This design was run with a modified .lib file in place of the original IHP SG13G2 PDK's. Gate delays, capacitances and power were changed (see the excerpt below), so these are not the results of the original IHP SG13G2. The PDK's .lef, .gds and wire RC files are unchanged.

## src/rtl/sr_flag_arbiter_pkg.sv

```systemverilog
// ---------------------------------------------------------------------------
// sr_flag_arbiter_pkg
//   Shared definitions for the SR flag arbiter slice: the operation encoding
//   carried on each requester's op line and the default bank dimensions.
// ---------------------------------------------------------------------------
package sr_flag_arbiter_pkg;

   // Operation requested on op[r]: set drives S, clear drives R.
   typedef enum logic {
      OP_CLR = 1'b0,
      OP_SET = 1'b1
   } op_e;

   localparam int DEF_NREQ  = 4;
   localparam int DEF_NFLAG = 8;
   localparam int DEF_IDXW  = 3;

endpackage

```

## src/rtl/sr_flag_arbiter_cell.sv

```systemverilog
// ---------------------------------------------------------------------------
// sr_cell
//   One SR flip-flop of the flag bank, synchronous active-high reset.
//   S=1 sets Q, R=1 clears Q, S=R=1 holds (the arbiter never produces it).
// Ports:
//   clk  in  rising-edge clock
//   rst  in  synchronous reset, active-high (Q=0, Qn=1)
//   S    in  set strobe
//   R    in  reset strobe
//   Q    out stored value (registered)
//   Qn   out complement of Q (registered alongside Q)
// ---------------------------------------------------------------------------
module sr_cell (
   input  logic clk,
   input  logic rst,
   input  logic S,
   input  logic R,
   output logic Q,
   output logic Qn
);

   logic q_r;
   logic qn_r;

   // SR storage with complementary output kept in its own register
   always_ff @(posedge clk) begin
      if (rst) begin
         q_r  <= 1'b0;
         qn_r <= 1'b1;
      end else begin
         case ({S, R})
            2'b10: begin
               q_r  <= 1'b1;
               qn_r <= 1'b0;
            end
            2'b01: begin
               q_r  <= 1'b0;
               qn_r <= 1'b1;
            end
            default: begin
               q_r  <= q_r;
               qn_r <= qn_r;
            end
         endcase
      end
   end

   assign Q  = q_r;
   assign Qn = qn_r;

endmodule

```

## src/rtl/sr_flag_arbiter.sv

```systemverilog
// ---------------------------------------------------------------------------
// sr_flag_arbiter
//   Round-robin arbiter sharing NFLAG SR flag cells between NREQ requesters.
//   One test-and-set / test-and-clear is executed per cycle; the grant, the
//   S/R strobe to the addressed cell, ack and ok all take effect at the same
//   edge, so the request-to-ack latency is one cycle.
// Ports:
//   clk     in  rising-edge clock
//   rst     in  synchronous reset, active-high
//   req     in  [NREQ]       per-requester request, held until ack
//   op      in  [NREQ]       per-requester op, 1 = set, 0 = clear
//   idx     in  [NREQ*IDXW]  per-requester flag index, slice r*IDXW +: IDXW
//   ack     out [NREQ]       one-hot, one-cycle completion pulse
//   ok      out              old-value test result, 0 whenever ack = 0
//   flags   out [NFLAG]      Q of each cell
//   flags_n out [NFLAG]      Qn of each cell
// ---------------------------------------------------------------------------
module sr_flag_arbiter
   import sr_flag_arbiter_pkg::*;
#(
   parameter int NREQ  = DEF_NREQ,
   parameter int NFLAG = DEF_NFLAG,
   parameter int IDXW  = DEF_IDXW
) (
   input  logic                 clk,
   input  logic                 rst,
   input  logic [NREQ-1:0]      req,
   input  logic [NREQ-1:0]      op,
   input  logic [NREQ*IDXW-1:0] idx,
   output logic [NREQ-1:0]      ack,
   output logic                 ok,
   output logic [NFLAG-1:0]     flags,
   output logic [NFLAG-1:0]     flags_n
);

   localparam int PTRW = (NREQ > 1) ? $clog2(NREQ) : 1;

   logic [PTRW-1:0]  ptr_r;
   logic [PTRW-1:0]  ptr_nxt_s;
   logic [NREQ-1:0]  ack_r;
   logic             ok_r;
   logic [NREQ-1:0]  elig_s;
   logic [NREQ-1:0]  gnt_s;
   logic             found_s;
   logic             win_op_s;
   logic [IDXW-1:0]  win_idx_s;
   logic             in_range_s;
   logic             old_s;
   logic             ok_nxt_s;
   logic [NFLAG-1:0] s_vec_s;
   logic [NFLAG-1:0] r_vec_s;
   logic [NFLAG-1:0] flags_s;
   logic [NFLAG-1:0] flags_n_s;

   // Rotating-priority winner: scan pointer..NREQ-1 first, then 0..pointer-1.
   // A requester acked last cycle is masked so its stale req cannot re-win.
   always_comb begin
      elig_s  = req & ~ack_r;
      gnt_s   = {NREQ{1'b0}};
      found_s = 1'b0;
      for (int r = 0; r < NREQ; r++) begin
         if (!found_s && elig_s[r] && (r >= int'(ptr_r))) begin
            gnt_s[r] = 1'b1;
            found_s  = 1'b1;
         end else begin
            found_s  = found_s;
         end
      end
      for (int r = 0; r < NREQ; r++) begin
         if (!found_s && elig_s[r]) begin
            gnt_s[r] = 1'b1;
            found_s  = 1'b1;
         end else begin
            found_s  = found_s;
         end
      end
   end

   // Pick the winner's operation and index, and advance the pointer past it
   always_comb begin
      win_op_s  = 1'b0;
      win_idx_s = {IDXW{1'b0}};
      ptr_nxt_s = ptr_r;
      for (int r = 0; r < NREQ; r++) begin
         if (gnt_s[r]) begin
            win_op_s  = op[r];
            win_idx_s = idx[r*IDXW +: IDXW];
            ptr_nxt_s = (r == NREQ - 1) ? {PTRW{1'b0}} : PTRW'(r + 1);
         end else begin
            win_op_s  = win_op_s;
         end
      end
      in_range_s = (int'(win_idx_s) < NFLAG);
   end

   // S/R decode: at most one cell strobed per cycle, never both lines on one
   // cell. Out-of-range indices touch nothing and report ok=0.
   always_comb begin
      s_vec_s = {NFLAG{1'b0}};
      r_vec_s = {NFLAG{1'b0}};
      old_s   = 1'b0;
      for (int f = 0; f < NFLAG; f++) begin
         if (found_s && in_range_s && (int'(win_idx_s) == f)) begin
            s_vec_s[f] = (win_op_s == OP_SET);
            r_vec_s[f] = (win_op_s == OP_CLR);
            old_s      = flags_s[f];
         end else begin
            old_s      = old_s;
         end
      end
      if (found_s && in_range_s) begin
         ok_nxt_s = (win_op_s == OP_SET) ? ~old_s : old_s;
      end else begin
         ok_nxt_s = 1'b0;
      end
   end

   // Pointer and registered handshake outputs
   always_ff @(posedge clk) begin
      if (rst) begin
         ptr_r <= {PTRW{1'b0}};
         ack_r <= {NREQ{1'b0}};
         ok_r  <= 1'b0;
      end else begin
         if (found_s) begin
            ptr_r <= ptr_nxt_s;
         end else begin
            ptr_r <= ptr_r;
         end
         ack_r <= gnt_s;
         ok_r  <= ok_nxt_s;
      end
   end

   genvar g;
   generate
      for (g = 0; g < NFLAG; g++) begin : g_cell
         sr_cell u_cell (
            .clk (clk),
            .rst (rst),
            .S   (s_vec_s[g]),
            .R   (r_vec_s[g]),
            .Q   (flags_s[g]),
            .Qn  (flags_n_s[g])
         );
      end
   endgenerate

   assign ack     = ack_r;
   assign ok      = ok_r;
   assign flags   = flags_s;
   assign flags_n = flags_n_s;

endmodule

```

## config.mk

```make
export PLATFORM = ihp-sg13g2
export DESIGN_NAME = sr_flag_arbiter
export DESIGN_NICKNAME = d
export VERILOG_FILES = /design/src/rtl/sr_flag_arbiter_pkg.sv /design/src/rtl/sr_flag_arbiter_cell.sv /design/src/rtl/sr_flag_arbiter.sv
export SDC_FILE = /design/constraint.sdc
export NUM_CORES = 1
export LEC_CHECK = 0
export BUFFER_PORTS_ARGS = -buffer_cell sg13g2_buf_4
export CAP_MARGIN = 20
export CORE_ASPECT_RATIO = 0.9
export CORE_MARGIN = 20
export CORE_UTILIZATION = 47
export CTS_CLUSTER_DIAMETER = 60
export DETAILED_ROUTE_END_ITERATION = 10
export LIB_FILES = /design/modified/sg13g2_stdcell_typ_1p20V_25C.lib
export PLACE_DENSITY = 0.77
export SYNTH_ARGS = -nofsm -noshare
export SYNTH_HDL_FRONTEND = slang
export SYNTH_SLANG_ARGS = --single-unit
```

## constraint.sdc

```tcl
create_clock -name clk -period 1.2 [get_ports clk]
set_input_delay 0.12 -clock clk [delete_from_list [all_inputs] [get_ports clk]]
set_output_delay 0.12 -clock clk [all_outputs]
set_load 0.005 [all_outputs]
```

## ihp-sg13g2_excerpts/config.mk

```make
# From ihp-sg13g2/config.mk (excerpt)
# The design's config.mk overrides what is set with ?=.
export DONT_USE_CELLS += \
sg13g2_lgcp_1 \
sg13g2_sighold \
sg13g2_slgcp_1 \
sg13g2_dfrbp_2
export IO_PLACER_V ?= Metal2
export IO_PLACER_H ?= Metal3
export CORE_MARGIN ?= 17.5
export PLACE_DENSITY ?= 0.65
export MIN_ROUTING_LAYER    ?= Metal2
export MAX_ROUTING_LAYER    ?= Metal5
```

## ihp-sg13g2_excerpts/tech.lef

```lef
# From ihp-sg13g2/lef/sg13g2_tech.lef (excerpt)
LAYER Metal1
  TYPE ROUTING ;
  DIRECTION HORIZONTAL ;
  PITCH 0.42 ;
  WIDTH 0.16 ;
END Metal1
LAYER Metal2
  TYPE ROUTING ;
  DIRECTION VERTICAL ;
  PITCH 0.48 ;
  WIDTH 0.20 ;
END Metal2
LAYER Metal3
  TYPE ROUTING ;
  DIRECTION HORIZONTAL ;
  PITCH 0.42 ;
  WIDTH 0.20 ;
END Metal3
LAYER Metal4
  TYPE ROUTING ;
  DIRECTION VERTICAL ;
  PITCH 0.48 ;
  WIDTH 0.20 ;
END Metal4
LAYER Metal5
  TYPE ROUTING ;
  DIRECTION HORIZONTAL ;
  PITCH 0.42 ;
  WIDTH 0.20 ;
END Metal5
# From ihp-sg13g2/lef/sg13g2_stdcell.lef (excerpt)
SITE CoreSite
  CLASS CORE ;
  SIZE 0.48 BY 3.78 ;
END CoreSite
```

## ihp-sg13g2_excerpts/setRC.tcl

```tcl
# From ihp-sg13g2/setRC.tcl (excerpt)
# kohm/um and pF/um, for estimates until the routed wires are extracted.
set_layer_rc -layer Metal2 -resistance 2.53519E-03 -capacitance 1.69121E-04
set_layer_rc -layer Metal3 -resistance 1.54329E-03 -capacitance 1.82832E-04
set_layer_rc -layer Metal4 -resistance 6.31424E-04 -capacitance 1.66454E-04
set_layer_rc -layer Metal5 -resistance 6.84051E-04 -capacitance 8.57431E-05
set_wire_rc -signal -resistance 2.07259E-03 -capacitance 1.73072E-04
set_wire_rc -clock -resistance 2.48603E-03 -capacitance 1.44812E-04
```

## ihp-sg13g2_excerpts/modified/cells.lib

```liberty
/* Modified .lib (not the original IHP SG13G2 values) */
/* Excerpt of the modified library that the flow read. Cells: for some kinds of gate, the type with
   the most instances after synthesis (run 1). Some cells of the worst setup path after layout (run
   1) are included. Delay tables are given for some arcs of that path, cut to the rows and columns
   near its slews and loads. Of an arc's conditions, only those that set its delay on the path are
   kept. The other tables are samples, cut to their first index points. Everything else is left out.
   */
/* /design/modified/sg13g2_stdcell_typ_1p20V_25C.lib (modified) */
library (sg13g2_stdcell_typ_1p20V_25C) {
  delay_model : table_lookup;
  capacitive_load_unit (1,pf);
  leakage_power_unit : "1pW";
  time_unit : "1ns";
  voltage_unit : "1V";
  nom_voltage : 1.2;
  power_lut_template (POWER_7x7ds1) {
    variable_1 : input_transition_time;
    variable_2 : total_output_net_capacitance;
  }
  lu_table_template (TIMING_DELAY_7x7ds1) {
    variable_1 : input_net_transition;
    variable_2 : total_output_net_capacitance;
  }
  power_lut_template (passive_POWER_7x1ds1) {
    variable_1 : input_transition_time;
  }
  cell (sg13g2_a21o_1) {
    area : 12.7008;
    pin (X) {
      direction : "output";
      function : "((A1*A2)+B1)";
      max_capacitance : 0.3;
      timing () {
        related_pin : "B1";
        timing_sense : positive_unate;
        timing_type : combinational;
        when : "(A1 * !A2)";
        cell_rise (TIMING_DELAY_7x7ds1) {
          index_1 ("0.0186, 0.0966, 0.174, 0.3294");
          index_2 ("0.001, 0.0234");
          values ( \
            "0.0327942, 0.0738928", \
            "0.0539081, 0.0959741", \
            "0.067084, 0.110597", \
            "0.0854689, 0.13193" \
          );
        }
      }
    }
    pin (A1) {
      direction : "input";
      capacitance : 0.00345133;
      rise_capacitance : 0.00344167;
      fall_capacitance : 0.00346099;
    }
    pin (A2) {
      direction : "input";
      capacitance : 0.00356532;
      rise_capacitance : 0.00362127;
      fall_capacitance : 0.00350937;
    }
    pin (B1) {
      direction : "input";
      capacitance : 0.00334217;
      rise_capacitance : 0.00342387;
      fall_capacitance : 0.00326048;
    }
  }
  cell (sg13g2_a21oi_1) {
    area : 9.072;
    cell_leakage_power : 96.1607;
    pin (Y) {
      direction : "output";
      function : "!((A1*A2)+B1)";
      max_capacitance : 0.3;
      internal_power () {
        related_pin : "B1";
        rise_power (POWER_7x7ds1) {
          index_1 ("0.0186, 0.0966, 0.174");
          index_2 ("0.001, 0.0234, 0.039");
          values ( \
            "0.00211659, 0.00253889, 0.00249994", \
            "0.00206049, 0.00230401, 0.00234934", \
            "0.00220583, 0.00223176, 0.00228792" \
          );
        }
      }
    }
    pin (A1) {
      direction : "input";
      capacitance : 0.00382768;
      rise_capacitance : 0.00379212;
      fall_capacitance : 0.00386324;
    }
    pin (A2) {
      direction : "input";
      capacitance : 0.00387285;
      rise_capacitance : 0.00393169;
      fall_capacitance : 0.00381401;
    }
    pin (B1) {
      direction : "input";
      capacitance : 0.00365543;
      rise_capacitance : 0.00374498;
      fall_capacitance : 0.00356589;
    }
  }
  cell (sg13g2_and2_1) {
    area : 9.072;
    cell_leakage_power : 92.1987;
    pin (X) {
      direction : "output";
      function : "(A*B)";
      max_capacitance : 0.3;
      timing () {
        related_pin : "A";
        timing_sense : positive_unate;
        timing_type : combinational;
        cell_rise (TIMING_DELAY_7x7ds1) {
          index_1 ("0.0186, 0.0966, 0.174");
          index_2 ("0.001, 0.0234, 0.039");
          values ( \
            "0.0616567, 0.125626, 0.16627", \
            "0.0915931, 0.156468, 0.197041", \
            "0.111238, 0.176881, 0.217665" \
          );
        }
      }
    }
    pin (A) {
      direction : "input";
      capacitance : 0.00236458;
      rise_capacitance : 0.00236626;
      fall_capacitance : 0.00236289;
    }
    pin (B) {
      direction : "input";
      capacitance : 0.00235859;
      rise_capacitance : 0.00240823;
      fall_capacitance : 0.00230895;
    }
  }
  cell (sg13g2_buf_1) {
    area : 7.2576;
    cell_leakage_power : 123.555;
    pin (X) {
      direction : "output";
      function : "A";
      max_capacitance : 0.3;
      timing () {
        related_pin : "A";
        timing_sense : positive_unate;
        timing_type : combinational;
        cell_rise (TIMING_DELAY_7x7ds1) {
          index_1 ("0.0966, 0.174, 0.3294");
          index_2 ("0.001, 0.0234");
          values ( \
            "0.0672092, 0.120875", \
            "0.0840683, 0.138331", \
            "0.107655, 0.16419" \
          );
        }
      }
      internal_power () {
        related_pin : "A";
        rise_power (POWER_7x7ds1) {
          index_1 ("0.0186, 0.0966");
          index_2 ("0.001, 0.0234");
          values ( \
            "0.00697159, 0.00747179", \
            "0.00664052, 0.00705051" \
          );
        }
      }
    }
    pin (A) {
      direction : "input";
      capacitance : 0.00276134;
      rise_capacitance : 0.00279713;
      fall_capacitance : 0.00272554;
    }
  }
  cell (sg13g2_dfrbpq_1) {
    area : 48.9888;
    cell_leakage_power : 525.831;
    pin (Q) {
      direction : "output";
      function : "IQ";
      max_capacitance : 0.3;
    }
    pin (CLK) {
      direction : "input";
      capacitance : 0.00254811;
      rise_capacitance : 0.0027318;
      fall_capacitance : 0.00233379;
      internal_power () {
        rise_power (passive_POWER_7x1ds1) {
          index_1 ("0.0186, 0.0966");
          values ( \
            "0.0159074, 0.0153511" \
          );
        }
      }
    }
    pin (D) {
      direction : "input";
      capacitance : 0.00130605;
      rise_capacitance : 0.00129677;
      fall_capacitance : 0.00131534;
    }
    pin (RESET_B) {
      direction : "input";
      capacitance : 0.00467973;
      rise_capacitance : 0.00468886;
      fall_capacitance : 0.00467211;
    }
    ff (IQ,IQN) {
      clear : "RESET_B'";
      clocked_on : "CLK";
      next_state : "D";
    }
  }
  cell (sg13g2_dfrbpq_2) {
    area : 50.8032;
    pin (Q) {
      direction : "output";
      function : "IQ";
      max_capacitance : 0.6;
      timing () {
        related_pin : "CLK";
        timing_sense : non_unate;
        timing_type : rising_edge;
        cell_rise (TIMING_DELAY_7x7ds1) {
          index_1 ("0.0186, 0.0966, 0.174");
          index_2 ("0.001, 0.0468");
          values ( \
            "0.152406, 0.217713", \
            "0.186575, 0.251874", \
            "0.209951, 0.275235" \
          );
        }
      }
    }
    pin (CLK) {
      direction : "input";
      capacitance : 0.00255674;
      rise_capacitance : 0.00274074;
      fall_capacitance : 0.00234205;
    }
    pin (D) {
      direction : "input";
      capacitance : 0.00130942;
      rise_capacitance : 0.00130026;
      fall_capacitance : 0.00131858;
    }
    pin (RESET_B) {
      direction : "input";
      capacitance : 0.00472026;
      rise_capacitance : 0.00472979;
      fall_capacitance : 0.00471232;
    }
    ff (IQ,IQN) {
      clear : "RESET_B'";
      clocked_on : "CLK";
      next_state : "D";
    }
  }
  cell (sg13g2_inv_1) {
    area : 5.4432;
    cell_leakage_power : 77.4939;
    pin (Y) {
      direction : "output";
      function : "!(A)";
      max_capacitance : 0.3;
      timing () {
        related_pin : "A";
        timing_sense : negative_unate;
        timing_type : combinational;
        cell_rise (TIMING_DELAY_7x7ds1) {
          index_1 ("0.0186, 0.0966");
          index_2 ("0.001, 0.0234, 0.039");
          values ( \
            "0.0127501, 0.0526361, 0.0794449", \
            "0.0246967, 0.078975, 0.106852" \
          );
        }
      }
    }
    pin (A) {
      direction : "input";
      capacitance : 0.00372769;
      rise_capacitance : 0.00379496;
      fall_capacitance : 0.00366042;
    }
  }
  cell (sg13g2_mux2_1) {
    area : 18.144;
    cell_leakage_power : 224.168;
    pin (X) {
      direction : "output";
      function : "(!S*A0)+(S*A1)";
      max_capacitance : 0.3;
      timing () {
        related_pin : "A0";
        timing_sense : positive_unate;
        timing_type : combinational;
        cell_rise (TIMING_DELAY_7x7ds1) {
          index_1 ("0.0186, 0.0966");
          index_2 ("0.001, 0.0234");
          values ( \
            "0.0419918, 0.0795274", \
            "0.0608677, 0.0985802" \
          );
        }
      }
    }
    pin (A0) {
      direction : "input";
      capacitance : 0.00255811;
      rise_capacitance : 0.00259717;
      fall_capacitance : 0.00251903;
    }
    pin (A1) {
      direction : "input";
      capacitance : 0.00265384;
      rise_capacitance : 0.00269275;
      fall_capacitance : 0.00261493;
    }
    pin (S) {
      direction : "input";
      capacitance : 0.00464629;
      rise_capacitance : 0.00468886;
      fall_capacitance : 0.00460371;
    }
  }
  cell (sg13g2_nand2_1) {
    area : 7.2576;
    cell_leakage_power : 59.3093;
    pin (Y) {
      direction : "output";
      function : "!(A*B)";
      max_capacitance : 0.3;
    }
    pin (A) {
      direction : "input";
      capacitance : 0.0026262;
      rise_capacitance : 0.00266415;
      fall_capacitance : 0.00258824;
    }
    pin (B) {
      direction : "input";
      capacitance : 0.00271009;
      rise_capacitance : 0.00281739;
      fall_capacitance : 0.00260278;
    }
  }
  cell (sg13g2_nand4_1) {
    area : 10.8864;
    pin (Y) {
      direction : "output";
      function : "!(A*B*C*D)";
      max_capacitance : 0.3;
      timing () {
        related_pin : "C";
        timing_sense : negative_unate;
        timing_type : combinational;
        cell_fall (TIMING_DELAY_7x7ds1) {
          index_1 ("0.0186, 0.0966");
          index_2 ("0.001, 0.0234, 0.039");
          values ( \
            "0.0522652, 0.169695, 0.25055", \
            "0.0691944, 0.189487, 0.270617" \
          );
        }
      }
    }
    pin (A) {
      direction : "input";
      capacitance : 0.00261264;
      rise_capacitance : 0.00264125;
      fall_capacitance : 0.00258402;
    }
    pin (B) {
      direction : "input";
      capacitance : 0.00273941;
      rise_capacitance : 0.00282735;
      fall_capacitance : 0.00265146;
    }
    pin (C) {
      direction : "input";
      capacitance : 0.00275645;
      rise_capacitance : 0.00285596;
      fall_capacitance : 0.00265695;
    }
    pin (D) {
      direction : "input";
      capacitance : 0.0027294;
      rise_capacitance : 0.00284036;
      fall_capacitance : 0.00261845;
    }
  }
  cell (sg13g2_nor2_1) {
    area : 7.2576;
    cell_leakage_power : 76.2896;
    pin (Y) {
      direction : "output";
      function : "!(A+B)";
      max_capacitance : 0.3;
      timing () {
        related_pin : "A";
        timing_sense : negative_unate;
        timing_type : combinational;
        cell_rise (TIMING_DELAY_7x7ds1) {
          index_1 ("0.0186, 0.0966, 0.174");
          index_2 ("0.001, 0.0234");
          values ( \
            "0.0230713, 0.0951044", \
            "0.0360858, 0.112222", \
            "0.0431574, 0.127158" \
          );
        }
      }
    }
    pin (A) {
      direction : "input";
      capacitance : 0.00291905;
      rise_capacitance : 0.00289169;
      fall_capacitance : 0.00294641;
    }
    pin (B) {
      direction : "input";
      capacitance : 0.0028023;
      rise_capacitance : 0.00287306;
      fall_capacitance : 0.00273153;
    }
  }
  cell (sg13g2_o21ai_1) {
    area : 9.072;
    cell_leakage_power : 126.64;
    pin (Y) {
      direction : "output";
      function : "!((A1+A2)*B1)";
      max_capacitance : 0.3;
      timing () {
        related_pin : "A1";
        timing_sense : negative_unate;
        timing_type : combinational;
        cell_rise (TIMING_DELAY_7x7ds1) {
          index_1 ("0.0186, 0.0966");
          index_2 ("0.001, 0.0234");
          values ( \
            "0.0608258, 0.203501", \
            "0.086767, 0.232989" \
          );
        }
      }
    }
    pin (A1) {
      direction : "input";
      capacitance : 0.00357384;
      rise_capacitance : 0.00367203;
      fall_capacitance : 0.00347566;
    }
    pin (A2) {
      direction : "input";
      capacitance : 0.00354104;
      rise_capacitance : 0.00373919;
      fall_capacitance : 0.00334288;
    }
    pin (B1) {
      direction : "input";
      capacitance : 0.00340221;
      rise_capacitance : 0.0034976;
      fall_capacitance : 0.00330682;
    }
  }
  cell (sg13g2_tiehi) {
    area : 7.2576;
    cell_leakage_power : 37.743;
    pin (L_HI) {
      direction : "output";
      function : "1";
    }
  }
}
```

The following results are with the modified .lib, not the original.
## Word-level counts from Yosys, hierarchy flattened

Cells that the tools add are included.

- Order comparisons: 3
- Equal/unequal tests: 23
- Muxes and demuxes: 68
- Bitwise gates (word level): 5
- Reduce and logical (&&, ||, !) cells: 37

Operators with widths:

| kind | count |
|---|---|
| $mux 1 | 44 |
| $pmux 1 s2 | 16 |
| $logic_and 1x1->1 | 18 |
| $eq 2x1->1 const B | 8 |
| $eq 2x2->1 const B | 8 |
| $reduce_bool 2->1 | 8 |
| $eq 3x3->1 const B | 4 |
| $mux 3 | 4 |
| $mux 2 | 4 |
| $logic_not 1->1 | 7 |
| $eq 3x2->1 const B | 2 |
| $and 4x4->4 | 1 |
| $ge 1x2->1 const A | 2 |
| $not 4->4 | 1 |
| $reduce_bool 4->1 | 1 |
| $eq 3x1->1 const B | 1 |
| $logic_not 3->1 | 1 |
| $not 1->1 | 3 |
| $ge 2x2->1 const A | 1 |
| $reduce_and 2->1 | 1 |
| $reduce_or 2->1 | 1 |

- Register bits: 23
- Bits of input ports: 22
- Output and inout port bits: 21
- Logic and storage cells: 155

## Depth between registers and ports, before layout

Gate-level depths: netlist (run 1).

- Depth after elaboration: 40
- Depth in mapped cells: 9
- Mapped depth without buffers: 8

## Cells and area by module

Synthesis (run 1) repeated with hierarchy kept, for this count alone.

- Cells, all modules: 182
- Area total of the unflattened synthesis: 2,596.3 um^2

Modules (own cells, without submodules):

| module | instances | cells each | area each (um^2) |
|---|---|---|---|
| sr_cell | 8 | 10 | 165.1 |
| sr_flag_arbiter | 1 | 102 | 1,275.4 |

## Worst setup path before layout (run 1)

OpenSTA, ideal clock, no wires.

- Path type: register to register
- Start point: reg ptr_r[1]
- End point: reg g_cell[2].u_cell.qn_r
- Setup time: 103 ps
- Data arrival time: 976 ps
- Setup slack: 120 ps
- Stages on the path, launching flop included: 10
- Clock period less this slack: 1,080 ps
- Path through: dfrbpq_1 > nor2_1 > a22oi_1 > a21o_2 > a221oi_1 > buf_4 > and2_2 > nand4_1 > o21ai_1 > a21o_1

- Cells in the longest elaborated chain, start to end: 32
- Elaborated cells between the ends (all ways): 52
- Those cells by class: order compare (3); eq/ne (3); mux (26); bitwise (1); reduce/logical (19)

Ends and longest elaborated chain:

| what | line | source |
|---|---|---|
| start: declaration | sr_flag_arbiter.sv:38 | `logic [PTRW-1:0] ptr_r;` |
| start signal: assignment | sr_flag_arbiter.sv:121 | `ptr_r <= {PTRW{1'b0}};` |
| start signal: assignment | sr_flag_arbiter.sv:126 | `ptr_r <= ptr_nxt_s;` |
| start signal: assignment | sr_flag_arbiter.sv:128 | `ptr_r <= ptr_r;` |
| $ge 1x2->1 | sr_flag_arbiter.sv:62 | `if (!found_s && elig_s[r] && (r >= int'(ptr_r))) begin` |
| $logic_and 1x1->1 | sr_flag_arbiter.sv:62 |  |
| $mux 1 | sr_flag_arbiter.sv:62 |  |
| $logic_not 1->1 | sr_flag_arbiter.sv:62 |  |
| $logic_and 1x1->1 (2 in a row) | sr_flag_arbiter.sv:62 |  |
| $mux 1 | sr_flag_arbiter.sv:62 |  |
| $logic_not 1->1 | sr_flag_arbiter.sv:62 |  |
| $logic_and 1x1->1 (2 in a row) | sr_flag_arbiter.sv:62 |  |
| (+14 left out) | - |  |
| $logic_and 1x1->1 | sr_flag_arbiter.sv:70 | `if (!found_s && elig_s[r]) begin` |
| $mux 1 | sr_flag_arbiter.sv:70 |  |
| $mux 3 | sr_flag_arbiter.sv:85 | `if (gnt_s[r]) begin` |
| $eq 3x3->1 | sr_flag_arbiter.sv:103 | `if (found_s && in_range_s && (int'(win_idx_s) == f)) begin` |
| $logic_and 1x1->1 | sr_flag_arbiter.sv:103 |  |
| $mux 1 | sr_flag_arbiter.sv:103 |  |
| $eq 2x1->1 or $eq 2x2->1 (tied branches) | sr_flag_arbiter_cell.sv:31 | `case ({S, R})` |
| $pmux 1 s2 or $reduce_bool 2->1 (tied branches) | - |  |
| end signal: assignment | sr_flag_arbiter_cell.sv:42 | `qn_r <= qn_r;` |
| end: declaration | sr_flag_arbiter_cell.sv:23 | `logic qn_r;` |

Several ways; a longest one is shown, not always the timed one.
A chain may end at the register's enable or synchronous reset.

## Worst setup path in the final report (run 1)

- Start point: reg ack_r[1] (netlist: ack[1])
- End point: reg g_cell[1].u_cell.qn_r

- Cells in the longest elaborated chain, start to end: 30
- Elaborated cells between the ends (all ways): 48
- Those cells by class: eq/ne (3); mux (25); bitwise (3); reduce/logical (17)

Ends and longest elaborated chain:

| what | line | source |
|---|---|---|
| start: declaration | sr_flag_arbiter.sv:40 | `logic [NREQ-1:0] ack_r;` |
| start signal: assignment | sr_flag_arbiter.sv:122 | `ack_r <= {NREQ{1'b0}};` |
| start signal: assignment | sr_flag_arbiter.sv:130 | `ack_r <= gnt_s;` |
| $not 4->4 * | sr_flag_arbiter.sv:58 | `elig_s = req & ~ack_r;` |
| $and 4x4->4 * | sr_flag_arbiter.sv:58 |  |
| $logic_and 1x1->1 (2 in a row) | sr_flag_arbiter.sv:62 |  |
| $mux 1 | sr_flag_arbiter.sv:62 |  |
| $logic_not 1->1 | sr_flag_arbiter.sv:62 |  |
| $logic_and 1x1->1 (2 in a row) | sr_flag_arbiter.sv:62 |  |
| $mux 1 | sr_flag_arbiter.sv:62 |  |
| $logic_not 1->1 | sr_flag_arbiter.sv:62 |  |
| (+12 left out) | - |  |
| $logic_and 1x1->1 | sr_flag_arbiter.sv:70 |  |
| $mux 1 | sr_flag_arbiter.sv:70 |  |
| $mux 3 | sr_flag_arbiter.sv:85 |  |
| $eq 3x2->1 | sr_flag_arbiter.sv:103 |  |
| $logic_and 1x1->1 | sr_flag_arbiter.sv:103 |  |
| $mux 1 | sr_flag_arbiter.sv:103 |  |
| $eq 2x1->1 or $eq 2x2->1 (tied branches) | sr_flag_arbiter_cell.sv:31 |  |
| $pmux 1 s2 or $reduce_bool 2->1 (tied branches) | - |  |
| end signal: assignment | sr_flag_arbiter_cell.sv:42 |  |
| end: declaration | sr_flag_arbiter_cell.sv:23 |  |

Mark *: on every way between the ends. The rest lies on a longest branch, timed or not.

## Use of the excerpt's cells after synthesis (run 1)

Instances and area:

| cell | count | area of all instances (um^2) |
|---|---|---|
| dfrbpq_1 | 23 | 1,126.7 |
| buf_1 | 17 | 123.4 |
| a21oi_1 | 15 | 136.1 |
| inv_1 | 12 | 65.3 |
| nand2_1 | 11 | 79.8 |
| a21o_1 | 10 | 127.0 |
| o21ai_1 | 9 | 81.6 |
| and2_1 | 7 | 63.5 |
| nor2_1 | 6 | 43.5 |
| nand4_1 | 5 | 54.4 |
| mux2_1 | 1 | 18.1 |
| tiehi | 1 | 7.3 |
| other types (18) | 44 | 498.9 |
| all cells | 161 | 2,425.8 |

## Worst setup path after layout (run 1), arc by arc

With extracted wires. A load is pins plus wire; the timer also models wire resistance, so a delay can differ from the table's value at that load.

- Path type: register to register
- Clock arrival at the launching flip-flop: 0.1515 ns

Arc by arc:

| cell | timing arc | edges | input wire delay (ns) | slew at the input (ns) | load capacitance (pF) | cell delay (ns) | output arrival (ns) |
|---|---|---|---|---|---|---|---|
| dfrbpq_2 | CLK -> Q | rise -> rise | 0.0000 | 0.0323 | 0.0177 | 0.1820 | 0.3335 |
| nand2b_1 | A_N -> Y | rise -> rise | 0.0003 | 0.0442 | 0.0150 | 0.0685 | 0.4023 |
| nand4_1 | C -> Y | rise -> fall | 0.0002 | 0.0472 | 0.0154 | 0.1343 | 0.5368 |
| a221oi_1 | B1 -> Y | fall -> rise | 0.0000 | 0.1295 | 0.0136 | 0.1531 | 0.6899 |
| buf_1 | A -> X | rise -> rise | 0.0001 | 0.1424 | 0.0084 | 0.0950 | 0.7851 |
| a221oi_1 | B2 -> Y | rise -> fall | 0.0002 | 0.0376 | 0.0138 | 0.0696 | 0.8548 |
| nand2_1 | B -> Y | fall -> rise | 0.0002 | 0.0811 | 0.0209 | 0.0765 | 0.9315 |
| nand3_1 | B -> Y | rise -> fall | 0.0002 | 0.0707 | 0.0135 | 0.0985 | 1.0302 |
| o21ai_1 | A1 -> Y | fall -> rise | 0.0001 | 0.0878 | 0.0124 | 0.1578 | 1.1881 |
| a21o_1 | B1 -> X | rise -> rise | 0.0001 | 0.1430 | 0.0020 | 0.0637 | 1.2519 |

- Data arrival time: 1.2519 ns
- Data required time: 1.2516 ns
- Setup slack: -0.0004 ns

The following results are with the modified .lib, not the original.
==> results.md, run 1 <==
- TritonRoute pass-1 iters: 4
- Fin. Hold Viols: 0
- Setup TNS: -0.000389 ns
- Starting density of the core: 50.1%
- Maximum VDD drop: 6650 µV
- # Taps: 0
- CP endpoint kind: register
- CTS tree: built
- Hold Crit Class: input port to register
- CTS buffer count: 5
- Vias in the first global route: 1358
- Leakage: 91.2 nW
- Register area share after synthesis: 46.4%
- Max-fanout violation count: 0
- Gate count of the mapped netlist: 161
- CTS H-tree lvls: 2
- Worst slew pin tran: 0.167 ns
- Syn_area_per_cell: 15.1 µm²
- Hpwl dp: 4590 µm
- Layout area overhead: 37.2%
- Failing checks: setup timing
- Initial DRC count: 65
- Setup CP Type: register to register
- Area of the core: 4840 µm²
- Count of pins over their slew limit: 0
- Diodes inserted: 0
- Post-Syn Area: 2430 µm²
- Clock sinks: 23
- FF+latch count, synth: 23
- IO Port Bufs: 42
- Vias post-DR: 1376
- Largest net degree at the start of global routing: 9
- # IOs: 43
- Crit path required time: 1.25 ns
- Period Utilization, post-route: 100%
- Critical-path maximum fanout: 5
- # DRC: 0
- RePlAce Congestion: 0.539
- Worst slew margin: 93.3%
- Crit path time final: 1.20 ns
- Clk buf depth: 2
- Most common cell after layout, fill and taps aside: buf_4
- Root Buffer: buf_4
- Fraction of layout cells with a size suffix above 1: 28.8%
- Placed Cells: 217
- Register share of total power: 64.0%
- Worst skew pair latency: 0.15 ns
- Max Cap Viol: 0
- Sw Ratio: 18.2%
- Fin Clk Skew: 0.00104 ns
- Comb pwr share: 22.9%
- Clock Power Share: 13.1%
- Gr ovfl total: 0
- Synth cell types: 30
- Final WS setup: -0.000389 ns
- Worst Path Arrival: 1.25 ns
- GRT Total Usage: 6.23%
- Die Width: 116 µm
- DIE HEIGHT: 108 µm
- Site row count: 17
- Fin cells: 236
- Vias/cell: 5.83
- Fmax: 833 MHz
- Layout Utilization: 68.8%
- Internal Power: 2.21 mW
- Crit start category: register
- Synth Flop Type: dfrbpq_1
- First-pass GRT wire length: 8750 µm
- Highest-count cells in the layout ignoring fill and taps: buf_4 (47), tiehi (23), buf_1 (22)
- Cell Pwr Density: 812 nW/µm²
- Full die area: 12500 µm²
- Wire per inst: 23.6 µm
- # setup viols final: 1
- Synth warn: 1
- Nets: 259
- Initial antenna violation count: 0
- CTS Hold Buffers Added: 0
- Final antenna-violating net count: 0
- Status: finished with violations
- Total Wirelength: 5570 µm
- Net switching power: 491 µW
- Reg clk slew, reported paths: 0.03 ns
-- Yosys cell counts, types with 5 or more instances --
master | n | area share (%)
buf_1 | 17 | 5.1
nand3_1 | 9 | 3.4
a21oi_1 | 15 | 5.6
a221oi_1 | 7 | 4.2
a21o_1 | 10 | 5.2
inv_1 | 12 | 2.7
and2_1 | 7 | 2.6
nor2_1 | 6 | 1.8
dfrbpq_1 | 23 | 46
nand4_1 | 5 | 2.2
nand2_1 | 11 | 3.3
o21ai_1 | 9 | 3.4
-- critical path: stages (launching register included) --
cell	delay, ns
dfrbpq_2	0.18
nand2b_1	0.07
nand4_1	0.13
a221oi_1	0.15
buf_1	0.10
a221oi_1	0.07
nand2_1	0.08
nand3_1	0.10
o21ai_1	0.16
a21o_1	0.06
-- kinds of logic after synthesis --
family	Yosys count	synth area share, %
simple gates	61	23.9
compound gates	44	19.9
buf+inv	31	8.68
flops	23	46.4
mux	1	0.748
other cells	1	0.299
-- final timing paths --
path	from	endpoint	slack, ns	cells past startpoint
setup / recovery	ack[1]$_SDFF_PP0_	g_cell[1].u_cell.Qn$_SDFFE_PP1P_	-0.0004	9
hold / removal	rst	ack[2]$_SDFF_PP0_	0.09	2
setup reg to reg	ack[1]$_SDFF_PP0_	g_cell[1].u_cell.Qn$_SDFFE_PP1P_	-0.0004	9
hold reg to reg	g_cell[0].u_cell.Q$_SDFFE_PP0P_	g_cell[0].u_cell.Q$_SDFFE_PP0P_	0.25	2
-- per-layer routing --
layer   vias up  GRT usage, %  wire, µm  part of all wire (%)
Metal1      701             -         -                     -
Metal4        0             0       273                   4.9
Metal5        -             0         0                     0
Metal3       60          9.34      2380                    43
Metal2      615          16.5      2920                    52
-- registers in the layout, summed over array words and instances (netlist names) --
register / cells
ack: 4
g_cell.u_cell.Q: 8
g_cell.u_cell.Qn: 8
ok: 1
ptr_r: 2
-- cell type report --
cell class              instances  area, µm²
fillers                       240       1510
flip-flops and latches         23       1140
multi-input cells             106       1090
repair buffers                 65        780
tie cells                      23        167
clock buffers                   6       79.8
inverters                      13       72.6
-- power by group through the flow --
stage	sequential (mW)	clock (mW)	combinational [mW]
final	1.73	0.354	0.620
after global routing	1.74	0.402	0.677
after CTS	1.72	0.365	0.579
after detailed placement	1.74	0	0.573
after global placement	1.73	0	0.558
after floorplan	1.71	0	0.345
-- what timing repair did --
item	in CTS	in global routing
gates cloned	0	0
setup buffers	1	12
pin swaps	1	13
setup endpoints to repair	2	15
gates resized for setup	0	10
hold endpoints to repair	0	0
-- per-stage QoR --
stage | hold WS, ns | total power [mW] | instance area (µm²) | setup slack [ns]
floorplan | 0.162 | 2.06 | 2590 | 0.120
global placement | 0.238 | 2.29 | 3130 | 0.0673
detailed placement | 0.249 | 2.31 | 3130 | 0.00160
CTS | 0.0882 | 2.67 | 3220 | 0.0235
global route | 0.0835 | 2.82 | 3330 | -0.0630
finish | 0.0928 | 2.70 | 3330 | -0.000389
No activity file was read; power rests on OpenSTA's default activity.
==> run 2: changes to the inputs <==
--- a/config.mk
+++ b/config.mk
@@ -5,15 +5,18 @@
 export SDC_FILE = /design/constraint.sdc
 export NUM_CORES = 1
 export LEC_CHECK = 0
+export ABC_AREA = 1
 export BUFFER_PORTS_ARGS = -buffer_cell sg13g2_buf_4
 export CAP_MARGIN = 20
+export CELL_PAD_IN_SITES_DETAIL_PLACEMENT = 0
+export CELL_PAD_IN_SITES_GLOBAL_PLACEMENT = 1
 export CORE_ASPECT_RATIO = 0.9
 export CORE_MARGIN = 20
-export CORE_UTILIZATION = 47
+export CORE_UTILIZATION = 36
 export CTS_CLUSTER_DIAMETER = 60
 export DETAILED_ROUTE_END_ITERATION = 10
 export LIB_FILES = /design/modified/sg13g2_stdcell_typ_1p20V_25C.lib
-export PLACE_DENSITY = 0.77
+export PLACE_DENSITY_LB_ADDON = 0.1
 export SYNTH_ARGS = -nofsm -noshare
 export SYNTH_HDL_FRONTEND = slang
 export SYNTH_SLANG_ARGS = --single-unit
The following results are with the modified .lib, not the original.
==> run 2 against run 1 <==
Register-to-register slack better by 0.17 ns. Sequential share of layout area fell by 1.7 points. The flow now finishes without violations. Highest routed layer unchanged. Fmax grew 17%. Critical path depth increased by 8. Routed wire length down 8.0%. Setup slack improved by 0.17 ns.
==> results.md, run 2 <==
- Status: finished, final reports clean
- Internal Power: 2.19 mW (-1.1%)
- Total Wirelength: 5130 µm (-8.0%)
- Net switching power: 513 µW (+4.4%)
- Synth warn: 1 (unchanged)
- Vias post-DR: 1300 (-5.5%)
- Register area share after synthesis: 41.3% (-5.2 points)
- Clock sinks: 23 (unchanged)
- Placed Cells: 269 (+24%)
- TritonRoute pass-1 iters: 3 (-1)
- Metal4 Wirelength: 10 µm (-96%)
- Hpwl dp: 4480 µm (-2.6%)
- Max-fanout violation count: 0 (unchanged)
- Starting density of the core: 37.7% (-12 points)
- Comb pwr share: 23.2% (+0.3 points)
- Full die area: 16200 µm² (+29%)
- Fin Clk Skew: 0.00170 ns (+0.000670 ns)
- # IOs: 43 (unchanged)
- Wire length on Metal3: 2340 µm (-1.5%)
- Worst skew pair latency: 0.15 ns (about the same)
- Initial DRC count: 22 (-66%)
- Gate count of the mapped netlist: 220 (+37%)
- DIE HEIGHT: 123 µm (+13%)
- Fillers: 461 (+92%)
- # DRC: 0 (unchanged)
- IO Port Bufs: 42 (unchanged)
- Worst slew pin tran: 0.147 ns (-0.0202 ns)
- Worst Path Arrival: 1.08 ns (-0.17 ns)
- Initial antenna violation count: 0 (unchanged)
- Worst slew margin: 94.1% (+0.80 points)
- Fraction of layout cells with a size suffix above 1: 28.4% (-0.45 points)
- Synth Flop Type: dfrbpq_1
- Clock Power Share: 13.4% (+0.3 points)
- CTS tree: built
- Synth cell types: 22 (-27%)
- Wire per inst: 18.6 µm (-21%)
- Crit start category: register
- RSZ-0062 raised after global routing: false
- Setup CP Type: register to register
- Setup TNS: 0 ns (+0.000389 ns)
- GRT Total Usage: 4.66% (-1.6 points)
- Fin. Hold Viols: 0 (unchanged)
- Crit path required time: 1.25 ns (about the same)
- Maximum VDD drop: 8280 µV (+25%)
- Gr ovfl total: 0 (unchanged)
- Largest net degree at the start of global routing: 9 (unchanged)
- Metal2 Wirelength: 2770 µm (-5.1%)
- Clk buf depth: 2 (unchanged)
- Hold Crit Class: input port to register
- Vias/cell: 4.73 (-19%)
- Area of the core: 7240 µm² (+49%)
- Fmax: 973 MHz (+17%)
- Max Cap Viol: 0 (unchanged)
- Most common cell in the netlist: inv_1
- Crit path time final: 1.03 ns (-0.173 ns)
- Root Buffer: buf_4
- Site row count: 21 (+4)
- Final antenna-violating net count: 0 (unchanged)
- CP endpoint kind: register
- Diodes inserted: 0 (unchanged)
- Sw Ratio: 19.0% (+0.82 points)
- Period Utilization, post-route: 85.6% (-14 points)
- Most common cell after layout, fill and taps aside: buf_4
- CTS buffer count: 5 (unchanged)
- Count of pins over their slew limit: 0 (unchanged)
- CTS H-tree lvls: 2 (unchanged)
- Cell Pwr Density: 779 nW/µm² (-4.1%)
- Die Width: 132 µm (+14%)
- First-pass GRT wire length: 8470 µm (-3.1%)
- CTS Hold Buffers Added: 0 (unchanged)
- Post-Syn Area: 2730 µm² (+12%)
- Syn_area_per_cell: 12.4 µm² (-18%)
- FF+latch count, synth: 23 (unchanged)
- Post-cts resize count: 0 (unchanged)
- # setup viols final: 0 (-1)
- Setup bufs post-CTS: 0 (-1)
- Synth area leaders: dfrbpq_1 (41%), inv_1 (9.0%), nor2_1 (7.4%)
- Reg clk slew, reported paths: 0.03 ns (about the same)
- Nets: 298 (+15%)
- Commonest cells post-synth: inv_1 (45), nor2_1 (28), dfrbpq_1 (23)
- Vias in the first global route: 1425 (+4.9%)
- Register share of total power: 63.4% (-0.6 points)
- # Taps: 0 (unchanged)
- RePlAce Congestion: 0.484 (-10%)
- Leakage: 180 nW (+98%)
- Synth area leader: dfrbpq_1
- Layout area overhead: 27.1%
- Critical-path maximum fanout: 8 (+3)
- Fin cells: 275 (+17%)
- Share of the synthesized area in the top cell type: 41.3% (-5.2 points)
- Highest-count cells in the layout ignoring fill and taps: buf_4 (47), inv_1 (45), nor2_1 (28)
[run 2: worst paths after layout]
| kind | startpoint | end | cells after the start | slack (ns) |
|---|---|---|---|---|
| worst max-delay path | ptr_r[1]$_SDFFE_PP0P_ | g_cell[5].u_cell.Qn$_SDFFE_PP1P_ | 17 | 0.17 |
| worst min-delay path | rst | ack[3]$_SDFF_PP0_ | 2 | 0.09 |
| worst max register to register | ptr_r[1]$_SDFFE_PP0P_ | g_cell[5].u_cell.Qn$_SDFFE_PP1P_ | 17 | 0.17 |
| worst min register to register | g_cell[6].u_cell.Q$_SDFFE_PP0P_ | g_cell[6].u_cell.Q$_SDFFE_PP0P_ | 2 | 0.25 |
[run 2: cell families after synthesis]
kind of cell,share of synthesized area (%)
buffers and inverters,15.4
flip-flops,41.3
AO/OA/AOI/OAI,10.5
AND/OR/NAND/NOR,32.6
other,0.266
[run 2: per-stage QoR]
step	cell area [µm²]	hold slack [ns]	power, mW	worst slack, ns	util [%]
global route	3470	0.0841	2.83	0.0402	47.9
global placement	3390	0.249	2.37	0.174	46.8
detailed placement	3390	0.247	2.37	0.163	46.8
CTS	3470	0.0900	2.74	0.149	47.9
floorplan	2890	0.196	2.12	0.355	-
finish	3470	0.0924	2.70	0.173	47.9
[run 2: power groups by stage]
stage                     clock network, mW  logic (mW)  registers [mW]
final                                 0.362       0.628            1.71
after global routing                  0.409       0.705            1.72
after CTS                             0.380       0.642            1.71
after detailed placement                  0       0.640            1.73
after global placement                    0       0.640            1.73
after floorplan                           0       0.411            1.71
[run 2: critical path, stage by stage (launching register included)]
cell      delay (ns)
dfrbpq_1        0.22
nor2_2          0.05
inv_1           0.02
nor2_1          0.02
nor2_2          0.03
nand2_2         0.03
nor3_1          0.06
nor2b_2         0.03
nor2b_2         0.06
inv_1           0.03
nor2b_1         0.03
nor2b_1         0.02
inv_1           0.03
a21oi_2         0.02
buf_1           0.13
a21oi_1         0.06
inv_1           0.03
a21o_1          0.06
[run 2: final cells by class]
type                       count  area, µm²  share of cell area, %
timing repair buffer          44        624                   18.0
clock buffer                   6       79.8                   2.30
sequential                    23       1130                   32.5
tie                           23        167                   4.81
multi-input combinational    128       1180                   33.9
inverter                      51        296                   8.53
[run 2: per-layer routing]
layer	up-vias	share of wire, %	track usage, %
Metal5	-	0	0
Metal2	537	54	11.3
Metal3	2	46	7.77
Metal1	761	-	-
Metal4	0	0.20	0
==> run 3: changes to the inputs <==
--- a/config.mk
+++ b/config.mk
@@ -12,11 +12,12 @@
 export CELL_PAD_IN_SITES_GLOBAL_PLACEMENT = 1
 export CORE_ASPECT_RATIO = 0.9
 export CORE_MARGIN = 20
-export CORE_UTILIZATION = 36
+export CORE_UTILIZATION = 45
 export CTS_CLUSTER_DIAMETER = 60
 export DETAILED_ROUTE_END_ITERATION = 10
 export LIB_FILES = /design/modified/sg13g2_stdcell_typ_1p20V_25C.lib
 export PLACE_DENSITY_LB_ADDON = 0.1
 export SYNTH_ARGS = -nofsm -noshare
 export SYNTH_HDL_FRONTEND = slang
+export SYNTH_HIERARCHICAL = 1
 export SYNTH_SLANG_ARGS = --single-unit
==> constraint.sdc (replaced) <==
create_clock -name clk -period 1.3 [get_ports clk]
set_input_delay 0 -clock clk [delete_from_list [all_inputs] [get_ports clk]]
set_output_delay 0 -clock clk [all_outputs]
set_load 0.005 [all_outputs]
The following results are with the modified .lib, not the original.
==> run 3 against run 2 <==
Synthesized cell count grew 25%. Register-to-register slack is essentially flat. Worst hold slack lost 0.064 ns. First-iteration DRC count grew 73%. Non-clock buffer count grew 4. Die area shrank 2.8%. Critical path depth grew 1. Critical endpoint is now g_cell[0].u_cell/Qn$_SDFFE_PP1P_.
==> results.md, run 3 <==
- Place WS: 0.181 ns (+0.0187 ns)
- R2r worst-path depth: 18 (+1)
- Wire per inst: 17.5 µm (-6.1%)
- # setup viols final: 0 (unchanged)
- Period Utilization, post-route: 87.3%
- RePlAce Congestion: 0.496 (+2.6%)
- Setup CP Type: input port to register
- Hold path cells: 5 (+3)
- Nets: 366 (+23%)
- Synth cell types: 21 (-4.5%)
- Status: finished, final reports clean
- Total Wirelength: 6000 µm (+17%)
- Count of pins over their slew limit: 0 (unchanged)
- Vias/cell: 4.69 (-0.89%)
- Diodes inserted: 0 (unchanged)
- Clock sinks: 23 (unchanged)
- Synth area leader: dfrbpq_1
- Register area: 1130 µm² (unchanged)
- IO Port Bufs: 42 (unchanged)
- Synth area leaders: dfrbpq_1 (34%), nor2_1 (13%), nand2_1 (9.1%)
- Die Width: 130 µm (-1.4%)
- Area of the core: 6750 µm² (-6.8%)
- Worst skew pair latency: 0.16 ns (about the same)
- # IOs: 43 (unchanged)
- Critical-path maximum fanout: 8 (unchanged)
- Site row count: 20 (-4.8%)
- Hold_sp: req[1]
- Gate count of the mapped netlist: 275 (+25%)
- Post-layout instance area: 4120 µm² (+19%)
- Fin. Hold Viols: 0 (unchanged)
- Setup TNS: 0 ns (unchanged)
- Synth warn: 11 (+10)
- Commonest cells post-synth: nor2_1 (60), nand2_1 (41), nor2_2 (24)
- Placed Cells: 336 (+25%)
- Full die area: 15700 µm² (-2.8%)
- Worst Hold Path EP: ack[1]$_SDFF_PP0_
- DP Area: 4020 µm² (+19%)
- Worst slew margin: 94.4% (+0.29 points)
- Layout area overhead: 25.8%
- Starting density of the core: 48.5% (+11 points)
- Cell Pwr Density: 610 nW/µm² (-22%)
- Root Buffer: buf_4
- R2r setup slk: 0.17 ns (about the same)
- Hpwl dp: 5040 µm (+13%)
- Max Cap Viol: 0 (unchanged)
- Register area share after synthesis: 34.4% (-6.9 points)
- Vias post-DR: 1607 (+24%)
- FF+latch count, synth: 23 (unchanged)
- Clk buf depth: 2 (unchanged)
- Final antenna-violating net count: 0 (unchanged)
- Highest-count cells in the layout ignoring fill and taps: nor2_1 (60), buf_4 (47), nand2_1 (41)
- DIE HEIGHT: 121 µm (-1.4%)
- CTS buffer count: 5 (unchanged)
- Reg-to-Reg Start: ptr_r[1]$_SDFFE_PP0P_
- Leakage: 137 nW (-24%)
- Hold Crit Class: input port to register
- Largest net degree at the start of global routing: 9 (unchanged)
- Vias in the first global route: 1695 (+19%)
- Synth Flop Type: dfrbpq_1
- Initial antenna violation count: 0 (unchanged)
- CP endpoint kind: register
- Fin Clk Skew: 0.00452 ns (+0.00282 ns)
- Fmax: 882 MHz
- Reg clk slew, reported paths: 0.03 ns (about the same)
- Most common cell after layout, fill and taps aside: nor2_1
- Share of the synthesized area in the top cell type: 34.4% (-6.9 points)
- Syn_area_per_cell: 11.9 µm² (-4.0%)
- GRT Total Usage: 5.67% (+1.0 points)
- Max-fanout violation count: 0 (unchanged)
- Maximum VDD drop: 6890 µV (-17%)
- # Taps: 0 (unchanged)
- Multi-input gate area: 1770 µm² (+51%)
- First-pass GRT wire length: 10100 µm (+19%)
- Worst Path Arrival: 1.19 ns (+0.11 ns)
- Worst slew pin tran: 0.139 ns (-0.00729 ns)
- Layout Utilization: 61.0% (+13 points)
- R2R Path End: g_cell[0].u_cell/Qn$_SDFFE_PP1P_
- Crit path required time: 1.35 ns (+0.10 ns)
- RSZ-0062 raised after global routing: false
- Setup bufs post-CTS: 0 (unchanged)
- TritonRoute pass-1 iters: 4 (+1)
- Fillers: 409 (-11%)
- Gr ovfl total: 0 (unchanged)
- CTS H-tree lvls: 2 (unchanged)
- Fraction of layout cells with a size suffix above 1: 37.0% (+8.7 points)
- # DRC: 0 (unchanged)
- Final WS setup: 0.166 ns (-0.00697 ns)
- Most common cell in the netlist: nor2_1
- Crit start category: input port
- Initial DRC count: 38 (+73%)
- Crit path time final: 1.13 ns
- Fin cells: 343 (+25%)
- CTS tree: built
- Post-Syn Area: 3270 µm² (+20%)
-- run 3: cell types whose count changed after synthesis, sizes merged, moves of 3 or more --
| cell | delta |
|---|---|
| nand3 | +6 |
| a21o | -8 |
| nor2b | +3 |
| tiehi | +8 |
| buf | -17 |
| inv | -5 |
| nand2b | +8 |
| a21oi | -16 |
| nor2 | +44 |
| nand2 | +31 |
-- run 3: per-stage QoR --
| step | power (mW) | hold slack [ns] |
|---|---|---|
| after global routing | 2.64 | 0.0361 |
| after global placement | 2.18 | 0.137 |
| final | 2.51 | 0.0287 |
| after detailed placement | 2.19 | 0.137 |
| after CTS | 2.54 | 0.0241 |
| after floorplan | 1.96 | 0.0419 |
-- run 3: layout make-up --
cell class / count / area share (%)
Timing Repair Buffer: 48 / 16.1
Clock buffer: 6 / 1.94
Tie cell: 23 / 4.05
Multi-Input combinational cell: 197 / 43.1
Sequential cell: 23 / 27.4
Inverter: 46 / 7.45
-- run 3: worst max-delay path by stage --
stage	end	startpoint	depth (start not counted)	slack (ns)
final	g_cell[0].u_cell/Qn$_SDFFE_PP1P_	req[0]	18	0.17
after global routing	g_cell[1].u_cell/Qn$_SDFFE_PP1P_	ptr_r[1]$_SDFFE_PP0P_	18	0.06
after CTS	g_cell[0].u_cell/Qn$_SDFFE_PP1P_	ptr_r[1]$_SDFFE_PP0P_	18	0.17
after detailed placement	g_cell[0].u_cell/Qn$_SDFFE_PP1P_	ptr_r[1]$_SDFFE_PP0P_	18	0.18
after global placement	g_cell[3].u_cell/Qn$_SDFFE_PP1P_	ptr_r[1]$_SDFFE_PP0P_	18	0.21
after floorplan	g_cell[0].u_cell/Qn$_SDFFE_PP1P_	ptr_r[1]$_SDFFE_PP0P_	17	0.35
-- run 3: what timing repair did --
action	4_1_cts	5_1_grt
hold endpoints to repair	1	0
endpoints found under the setup margin	0	0
resized for setup	0	0
hold buffers	1	0
-- run 3: critical path, cell delays in order --
cell and delay, ns:
dlygate4sd3_1 0.29, buf_4 0.07, nor2b_2 0.07, nand2_2 0.04, nand2_1 0.03, nor3_1 0.02, nor2_2 0.05, nor2_1 0.03
a221oi_1 0.10, inv_1 0.03, a21oi_2 0.10, inv_8 0.02, buf_1 0.12, nor2_1 0.11, inv_2 0.03, nand2_1 0.02
nand2_1 0.03, nand2_1 0.02
-- run 3: report_power, final --
part | switching (mW) | internal (mW)
logic | 0.346 | 0.326
registers | 0.0338 | 1.47
clock network | 0.157 | 0.184
total | 0.537 | 1.98
-- run 3: cells by family after synthesis --
group | count (synthesis) | share of synthesized area, %
compound gates | 4 | 1.66
buf+inv | 46 | 9.37
flops | 23 | 34.4
other cells | 9 | 2.00
simple gates | 193 | 52.6
-- run 3: routing by layer --
layer / track usage [%] / wire, µm / share of wire (%) / vias up
Metal2: 14.7 / 3260 / 54 / 646
Metal3: 8.86 / 2680 / 45 / 10
Metal5: 0 / 0 / 0 / -
Metal1: - / - / - / 951
Metal4: 0 / 59 / 0.98 / 0
